===== config.mk =====
export PLATFORM = ihp-sg13g2
export DESIGN_NAME = weight_buffer_loader_flat
export DESIGN_NICKNAME = d
export VERILOG_FILES = /design/src/rtl/weight_buffer_loader_pkg.sv /design/src/rtl/weight_buffer_loader_if.sv /design/src/rtl/weight_buffer_loader_group_decode.sv /design/src/rtl/weight_buffer_loader.sv /design/src/flat_wrapper.sv
export SDC_FILE = /design/constraint.sdc
export NUM_CORES = 1
export LEC_CHECK = 0
export ABC_AREA = 1
export BUFFER_PORTS_ARGS = -buffer_cell sg13g2_buf_4
export CAP_MARGIN = 20
export CELL_PAD_IN_SITES_DETAIL_PLACEMENT = 1
export CELL_PAD_IN_SITES_GLOBAL_PLACEMENT = 2
export CORE_MARGIN = 20
export CORE_UTILIZATION = 33
export DETAILED_ROUTE_END_ITERATION = 8
export PLACE_DENSITY_LB_ADDON = 0.1
export REMOVE_ABC_BUFFERS = 1
export SYNTH_ARGS = -nofsm -noshare
export SYNTH_HDL_FRONTEND = slang
export SYNTH_SLANG_ARGS = --single-unit

===== constraint.sdc =====
create_clock -name clk -period 3.2 [get_ports clk]
set_input_delay 0.64 -clock clk [delete_from_list [all_inputs] [get_ports clk]]
set_output_delay 0.64 -clock clk [all_outputs]
set_load 0.005 [all_outputs]

===== src/rtl/weight_buffer_loader_pkg.sv =====
// Shared constants and FSM state type for the weight buffer write loader.
// Derived sizes are kept in step with the weight buffer bank geometry.
// No ports; imported by the interface, the group decoder and the loader top.
package weight_buffer_loader_pkg;

  localparam int X_PE           = 16;
  localparam int X_MESH         = 16;
  localparam int ADDR_LEN       = 16;
  localparam int DATA_LEN       = 64;
  localparam int DDR_DATA_LEN   = 256;

  // Bank geometry: one buffer row is BUFFER_NUM banks wide, and each DDR beat
  // fills BANKS_PER_WORD adjacent banks, so a row takes GROUPS beats.
  localparam int BUFFER_NUM     = 8 * X_PE * X_MESH / DATA_LEN;
  localparam int BANKS_PER_WORD = DDR_DATA_LEN / DATA_LEN;
  localparam int GROUPS         = BUFFER_NUM / BANKS_PER_WORD;
  localparam int LEN_W          = ADDR_LEN + 1;
  localparam int GRP_W          = $clog2(GROUPS);

  typedef enum logic [1:0] {
    IDLE = 2'd0,
    LOAD = 2'd1,
    DONE = 2'd2
  } wbl_state_e;

endpackage


===== src/rtl/weight_buffer_loader_if.sv =====
// Command, DDR beat stream and buffer write port bundle for the loader.
// Ports: cmd_valid/cmd_ready/cmd_addr/cmd_len, s_data/s_valid/s_ready,
//        data_wr/wr_addr/wr_en, busy/done, err_wrap (only with WBL_WRAP_CHK_EN).
interface weight_buffer_loader_if;
  import weight_buffer_loader_pkg::*;

  logic                    cmd_valid;
  logic                    cmd_ready;
  logic [ADDR_LEN-1:0]     cmd_addr;
  logic [LEN_W-1:0]        cmd_len;

  logic [DDR_DATA_LEN-1:0] s_data;
  logic                    s_valid;
  logic                    s_ready;

  logic [DDR_DATA_LEN-1:0] data_wr;
  logic [ADDR_LEN-1:0]     wr_addr;
  logic [BUFFER_NUM-1:0]   wr_en;

  logic                    busy;
  logic                    done;
`ifdef WBL_WRAP_CHK_EN
  logic                    err_wrap;
`endif

  // Driver side: issues commands and beats, observes the write port.
  modport master (
    output cmd_valid, cmd_addr, cmd_len, s_data, s_valid,
    input  cmd_ready, s_ready, data_wr, wr_addr, wr_en, busy, done
`ifdef WBL_WRAP_CHK_EN
    , input err_wrap
`endif
  );

  // Loader side.
  modport slave (
    input  cmd_valid, cmd_addr, cmd_len, s_data, s_valid,
    output cmd_ready, s_ready, data_wr, wr_addr, wr_en, busy, done
`ifdef WBL_WRAP_CHK_EN
    , output err_wrap
`endif
  );

endinterface


===== src/rtl/weight_buffer_loader_group_decode.sv =====
// Purpose: expand a beat group index into the one-hot bank-group write enable.
// Latency: purely combinational, registered by the parent.
// Backpressure: none; stateless decoder.
// Ports: grp (group index in), grp_en (BUFFER_NUM-bit enable, BANKS_PER_WORD bits set).
module wbl_group_decode
  import weight_buffer_loader_pkg::*;
(
  input  logic [GRP_W-1:0]      grp,
  output logic [BUFFER_NUM-1:0] grp_en
);

  always_comb begin
    grp_en = '0;
    for (int g = 0; g < GROUPS; g++) begin
      grp_en[g*BANKS_PER_WORD +: BANKS_PER_WORD] = {BANKS_PER_WORD{grp == GRP_W'(g)}};
    end
  end

endmodule


===== src/rtl/weight_buffer_loader.sv =====
// Purpose: write-side sequencer turning a row load command plus DDR beats into buffer writes.
// Latency: a beat accepted in cycle t is on wr_en/data_wr/wr_addr in cycle t+1; 1 beat/cycle.
// Backpressure: s_ready only in LOAD; cmd_ready only in IDLE (no command queueing).
// Ports: clk, rst_n (synchronous, active-low), bus (weight_buffer_loader_if.slave):
//   command (cmd_*), beat stream (s_*), write port (data_wr/wr_addr/wr_en), busy, done,
//   err_wrap when WBL_WRAP_CHK_EN is defined (sticky row-address wrap flag).
module weight_buffer_loader
  import weight_buffer_loader_pkg::*;
(
  input logic                   clk,
  input logic                   rst_n,
  weight_buffer_loader_if.slave bus
);

  localparam logic [GRP_W-1:0] GRP_LAST = GRP_W'(GROUPS - 1);

  wbl_state_e              state_q, state_d;
  logic [GRP_W-1:0]        grp_q, grp_d;
  logic [ADDR_LEN-1:0]     cur_addr_q, cur_addr_d;
  logic [LEN_W-1:0]        rows_left_q, rows_left_d;
  logic [DDR_DATA_LEN-1:0] data_wr_q, data_wr_d;
  logic [ADDR_LEN-1:0]     wr_addr_q, wr_addr_d;
  logic [BUFFER_NUM-1:0]   wr_en_q, wr_en_d;
  logic                    done_q, done_d;
  logic [BUFFER_NUM-1:0]   grp_en;

  wbl_group_decode u_group_decode (
    .grp    (grp_q),
    .grp_en (grp_en)
  );

`ifdef WBL_WRAP_CHK_EN
  localparam int SUM_W = ADDR_LEN + 2;
  logic             err_wrap_q, err_wrap_d;
  logic [SUM_W-1:0] wrap_sum;
  logic             wrap_hit;

  // Last row written is cmd_addr+cmd_len-1; anything past 2^ADDR_LEN-1 wraps.
  always_comb begin
    wrap_sum = SUM_W'(bus.cmd_addr) + SUM_W'(bus.cmd_len);
    wrap_hit = wrap_sum > SUM_W'(2 ** ADDR_LEN);
  end
`endif

  // Handshake readies are gated by rst_n so nothing is taken while reset is held.
  assign bus.cmd_ready = rst_n && (state_q == IDLE);
  assign bus.s_ready   = rst_n && (state_q == LOAD);
  assign bus.busy      = (state_q != IDLE);
  assign bus.done      = done_q;
  assign bus.data_wr   = data_wr_q;
  assign bus.wr_addr   = wr_addr_q;
  assign bus.wr_en     = wr_en_q;
`ifdef WBL_WRAP_CHK_EN
  assign bus.err_wrap  = err_wrap_q;
`endif

  always_comb begin
    state_d     = state_q;
    grp_d       = grp_q;
    cur_addr_d  = cur_addr_q;
    rows_left_d = rows_left_q;
    data_wr_d   = data_wr_q;
    wr_addr_d   = wr_addr_q;
    wr_en_d     = '0;
    done_d      = 1'b0;
`ifdef WBL_WRAP_CHK_EN
    err_wrap_d  = err_wrap_q;
`endif

    case (state_q)
      IDLE: begin
        if (bus.cmd_valid) begin
          cur_addr_d  = bus.cmd_addr;
          rows_left_d = bus.cmd_len;
          grp_d       = '0;
`ifdef WBL_WRAP_CHK_EN
          err_wrap_d  = wrap_hit;
`endif
          if (bus.cmd_len == '0) begin
            // Empty command: complete immediately, no writes.
            state_d = DONE;
            done_d  = 1'b1;
          end else begin
            state_d = LOAD;
          end
        end
      end

      LOAD: begin
        if (bus.s_valid) begin
          data_wr_d = bus.s_data;
          wr_addr_d = cur_addr_q;
          wr_en_d   = grp_en;
          if (grp_q == GRP_LAST) begin
            grp_d       = '0;
            cur_addr_d  = cur_addr_q + 1'b1;
            rows_left_d = rows_left_q - 1'b1;
            // done is registered alongside the final write so both land together.
            if (rows_left_q == LEN_W'(1)) begin
              state_d = DONE;
              done_d  = 1'b1;
            end
          end else begin
            grp_d = grp_q + 1'b1;
          end
        end
      end

      DONE: begin
        state_d = IDLE;
      end

      default: begin
        state_d = IDLE;
      end
    endcase
  end

  always_ff @(posedge clk) begin
    if (!rst_n) begin
      state_q     <= IDLE;
      grp_q       <= '0;
      cur_addr_q  <= '0;
      rows_left_q <= '0;
      data_wr_q   <= '0;
      wr_addr_q   <= '0;
      wr_en_q     <= '0;
      done_q      <= 1'b0;
`ifdef WBL_WRAP_CHK_EN
      err_wrap_q  <= 1'b0;
`endif
    end else begin
      state_q     <= state_d;
      grp_q       <= grp_d;
      cur_addr_q  <= cur_addr_d;
      rows_left_q <= rows_left_d;
      data_wr_q   <= data_wr_d;
      wr_addr_q   <= wr_addr_d;
      wr_en_q     <= wr_en_d;
      done_q      <= done_d;
`ifdef WBL_WRAP_CHK_EN
      err_wrap_q  <= err_wrap_d;
`endif
    end
  end

endmodule

===== src/flat_wrapper.sv =====
// flat-port wrapper written by rule: the top's interface ports become plain ports
module weight_buffer_loader_flat import weight_buffer_loader_pkg::*;
  (clk, rst_n, bus_cmd_valid, bus_cmd_addr, bus_cmd_len, bus_s_data, bus_s_valid, bus_cmd_ready, bus_s_ready, bus_data_wr, bus_wr_addr, bus_wr_en, bus_busy, bus_done);
  weight_buffer_loader_if bus_i ();
  input logic clk;
  input logic rst_n;
  input wire logic [$bits(bus_i.cmd_valid)-1:0] bus_cmd_valid;
  input wire logic [$bits(bus_i.cmd_addr)-1:0] bus_cmd_addr;
  input wire logic [$bits(bus_i.cmd_len)-1:0] bus_cmd_len;
  input wire logic [$bits(bus_i.s_data)-1:0] bus_s_data;
  input wire logic [$bits(bus_i.s_valid)-1:0] bus_s_valid;
  output wire logic [$bits(bus_i.cmd_ready)-1:0] bus_cmd_ready;
  output wire logic [$bits(bus_i.s_ready)-1:0] bus_s_ready;
  output wire logic [$bits(bus_i.data_wr)-1:0] bus_data_wr;
  output wire logic [$bits(bus_i.wr_addr)-1:0] bus_wr_addr;
  output wire logic [$bits(bus_i.wr_en)-1:0] bus_wr_en;
  output wire logic [$bits(bus_i.busy)-1:0] bus_busy;
  output wire logic [$bits(bus_i.done)-1:0] bus_done;
  assign bus_i.cmd_valid = bus_cmd_valid;
  assign bus_i.cmd_addr = bus_cmd_addr;
  assign bus_i.cmd_len = bus_cmd_len;
  assign bus_i.s_data = bus_s_data;
  assign bus_i.s_valid = bus_s_valid;
  assign bus_cmd_ready = bus_i.cmd_ready;
  assign bus_s_ready = bus_i.s_ready;
  assign bus_data_wr = bus_i.data_wr;
  assign bus_wr_addr = bus_i.wr_addr;
  assign bus_wr_en = bus_i.wr_en;
  assign bus_busy = bus_i.busy;
  assign bus_done = bus_i.done;
  weight_buffer_loader u_core (.clk(clk), .rst_n(rst_n), .bus(bus_i));
endmodule

==> summary by stage <==
Floorplanning
The initial core utilization is 0.3373. The die is 317.8 µm tall. The total area inside the core boundary comes to 75,510 µm². The horizontal die dimension is 317.8 µm. 601 I/O pins were placed. The number of tap cells added at floorplan is 0. The initialized floorplan defines 72 standard-cell rows. The overall die area is 101,000 µm².

STA
The number of endpoints with negative hold slack in the final report came to 0. After layout, the minimum clock period comes to 2.001 ns. The number of max-fanout violations in the final report is 0. Setup violations remaining at the end of the flow were counted as 0. The setup skew after layout is 0.004907 ns. The number of pins exceeding their max-slew limit in the final report is 0. The worst slew margin relative to its limit is 0.7969. The fmax is 499.7 MHz. Setup repair after global routing left no endpoint under its margin. Dividing the final minimum period by the clock period gives 0.6253. At the pin with the least slew margin, the transition time is 0.5093 ns. Final hold analysis gives a worst-case slack of 0.3103 ns.

Logic synthesis
Of the total synthesized cell area, the portion taken by AND, OR, NAND and NOR gates is 0.05121. The mapped netlist covers 25,470 µm². After synthesis the netlist holds a flip-flop and latch count of 319. Counting instances in the post-synthesis netlist gives the leading cell types as 326 x sg13g2_o21ai_1, 319 x sg13g2_dfrbpq_1, 315 x sg13g2_inv_1, 289 x sg13g2_a21oi_1, 122 x sg13g2_buf_1. The most used flip-flop cell after synthesis is sg13g2_dfrbpq_1.

Of the post-synthesis cell area, the dominant cell type holds 0.6135. The synthesized netlist contains 26 unique library cells. The largest family of logic cells by synthesized area is compound AO/OA/AOI/OAI gates. The Yosys warning count is 1. In the post-synthesis netlist, the biggest area contributors are sg13g2_dfrbpq_1 61%, sg13g2_o21ai_1 12%, sg13g2_a21oi_1 10%. Of the total synthesized cell area, the portion taken by XOR and XNOR cells is 0.002849.

The cell type contributing the most total cell area after synthesis is sg13g2_dfrbpq_1. The area fraction in compound gates after synthesis came to 0.2252. Of the synthesized area, sequential elements account for 0.6135. The dominant cell by count in the synthesized netlist is sg13g2_o21ai_1. The post-synthesis cell count is 1,550.

In this run the mean area of a mapped cell was 16.43 µm². The multiplexer share of the synthesized area is 0.

Clock network
The clock latency on the worst-skew pair is 0.27 ns. The maximum buffer depth of the clock tree is 3. For this design, the sink count on the clock tree is 319. The buffer cell driving the clock tree root is sg13g2_buf_16.

The H-tree level count is 3. The count of hold buffers inserted by post-cts repair is 0. Buffers inserted during clock tree synthesis total 49. The number of cells upsized or downsized after cts is 0. After clock tree synthesis, the clock-pin slew on the worst setup and hold paths is 0.02 ns. The post-CTS repair timing setup buffer count is 0. TritonCTS built the clock tree.

Hold path
The kind of path behind the tightest hold check is reg -> reg.

Power
Dividing total power by cell area gives a power density of 272.9 nW/µm². The analysis attributes to cell leakage a power of 2336 nW. Across the VDD grid, the largest voltage drop is 3.911 mV.

Critical path
The critical path is of the in -> reg type. The critical path's largest stage delay is 0.22 ns. The cell with the largest stage delay on the worst path is sg13g2_buf_1. The largest fanout on the critical path is 8.

The cell type with the highest occurrence count on the critical path is sg13g2_inv_1. The critical path goes through buf_4 > inv_1 > a21oi_1 > inv_1 > nor2_1 > inv_1 > nor2_2 > inv_1 > nor2_2 > buf_1 > buf_1 > o21ai_1 > a21o_1 > o21ai_1. For the worst setup path, the data arrival time is 2.14 ns. The kind of start point of the critical path is an input pin. The critical path contains buffers and inverters numbering 7 combined.

The nature of the critical path endpoint is a register. The data required time of the worst path is 3.34 ns. The kind of cell with the highest combined delay along the critical path is buffers and inverters.

Drt
The routed layout has 13,080 vias. After detailed routing, the average wire length per cell comes to 31.47 µm. In the routed layout, each cell is associated on average with a via count of 5.090. The final wirelength is 80,880 µm. The DRC violation total after the first TritonRoute iteration is 497. The count of antenna-violating nets left after detailed routing is 0. The number of iterations in the first detailed-routing pass is 4. For this run, design rule violations remaining after detail routing come to 0.

Layout
After the last flow step, the layout net total stands at 2,864. Summing all multi-input logic gate instances after layout gives 7112 µm². The register area is 15,630 µm².

Fill cells in the final layout number 5,097. The fraction of layout instances using a drive strength above 1 is 0.2603. The diode insertion count for antenna repair is 0. Once layout is complete, the cells apart from fillers number 2,570. The fraction of the core area covered by cells at the end of the flow is 0.5177.

The synthesis-to-finish area growth is 53.45%.

Global route
The via count of the first global-routing pass is 14,230. The first global-routing pass estimated 115,600 µm of wire. The initial antenna violation count came to 0. In the global route stage, overall resource usage came out at 0.1021. Entering global routing, the biggest net connects 9 pins. The overflow left after global routing is 0.

Flow run
The number of maximum-capacitance constraint violations is 0.

Place
The count of buffers added on input and output ports is 600. Routability-driven placement finished with a final weighted congestion of 0.6508. The placed instance count is 2,520. The wire-length estimate of the detail-placed layout is 68,990 µm.

Status
The run finished with clean final reports.
-- final cells by class --
cell class	count	share of cell area
clock buffers	49	0.05686
clock inverters	1	0.0001393
inverters	318	0.04442
multi-input cells	782	0.1820
flip-flops and latches	319	0.3998
tie cells	319	0.05923
repair buffers	782	0.2576
-- logic make-up (layout without fill, tap and decap cells) --
| logic type | after synthesis | after routing |
|---|---|---|
| compound gates | 627 | 627 |
| xor+xnor | 5 | 5 |
| buf+inv | 448 | 1150 |
| flops | 319 | 319 |
| other cells | 1 | 319 |
| simple gates | 150 | 150 |
-- worst reg2reg max path: stages, from the launching register on --
cell	delay, ns
sg13g2_dfrbpq_1	0.21
sg13g2_nor2_1	0.07
sg13g2_inv_1	0.07
sg13g2_nor2_1	0.06
sg13g2_a21oi_1	0.07
sg13g2_inv_1	0.06
sg13g2_nor2_1	0.12
sg13g2_inv_1	0.10
sg13g2_nor2_2	0.13
sg13g2_inv_1	0.11
sg13g2_nor2_2	0.15
sg13g2_buf_1	0.19
sg13g2_buf_1	0.22
sg13g2_o21ai_1	0.09
sg13g2_a21o_1	0.12
sg13g2_o21ai_1	0.04
-- state kept, by name (all words and copies together) (netlist names) --
register	count
u_core.grp_q	3
u_core.rows_left_q	17
u_core.state_q	2
u_core.bus.wr_addr	16
u_core.cur_addr_q	16
u_core.bus.wr_en	8
u_core.bus.data_wr	256
u_core.bus.done	1
-- worst paths after layout --
path / to / slack [ns] / start / depth (start not counted)
setup / recovery: u_core.cur_addr_q[9] / 1.20 / bus_s_valid / 14
hold / removal: u_core.cur_addr_q[13] / 0.31 / u_core.cur_addr_q[13] / 2
setup reg to reg: u_core.cur_addr_q[9] / 1.27 / u_core.state_q[1] / 15
hold reg to reg: u_core.cur_addr_q[13] / 0.31 / u_core.cur_addr_q[13] / 2
-- placed cells by master (no fill, tap or decap), types with 3 or more instances in the layout --
cell type / n
sg13g2_inv_1: 316
sg13g2_a21o_1: 10
sg13g2_tiehi: 319
sg13g2_nand4_1: 5
sg13g2_buf_16: 49
sg13g2_nor4_1: 9
sg13g2_o21ai_1: 326
sg13g2_nand3_1: 26
sg13g2_nand2_2: 3
sg13g2_buf_1: 175
sg13g2_nand2_1: 42
sg13g2_buf_2: 4
sg13g2_buf_4: 602
sg13g2_nor3_1: 12
sg13g2_nor3_2: 4
sg13g2_xnor2_1: 5
sg13g2_nand2b_1: 12
sg13g2_inv_2: 3
sg13g2_dfrbpq_1: 319
sg13g2_nor2_2: 3
sg13g2_a21oi_1: 289
sg13g2_nor2_1: 29
-- per-layer routing --
metal | GRT usage | up-vias | wire (µm)
Metal3 | 0.1679 | 102 | 36930
Metal4 | 0.002510 | 6 | 1248
Metal5 | 0.0005712 | - | 159
Metal1 | - | 7010 | -
Metal2 | 0.2452 | 5964 | 42550
-- stage by stage --
stage	setup slack (ns)	setup TNS [ns]	instance area, µm²	total power [mW]
6_report	1.199	0	39090	10.67
5_1_grt	1.045	0	39090	11.02
3_5_place_dp	0.9026	0	36860	7.267
3_3_place_gp	1.006	0	36850	7.228
2_1_floorplan	-11.83	-2968.68	26790	6.594
4_1_cts	1.215	0	39090	10.73
-- power by group --
group | switching (mW) | internal, mW
Sequential | 0.137 | 5.84
Combinational | 0.629 | 0.617
Clock | 1.21 | 2.23
Total | 1.98 | 8.68
Power figures use the tool's default switching activity.
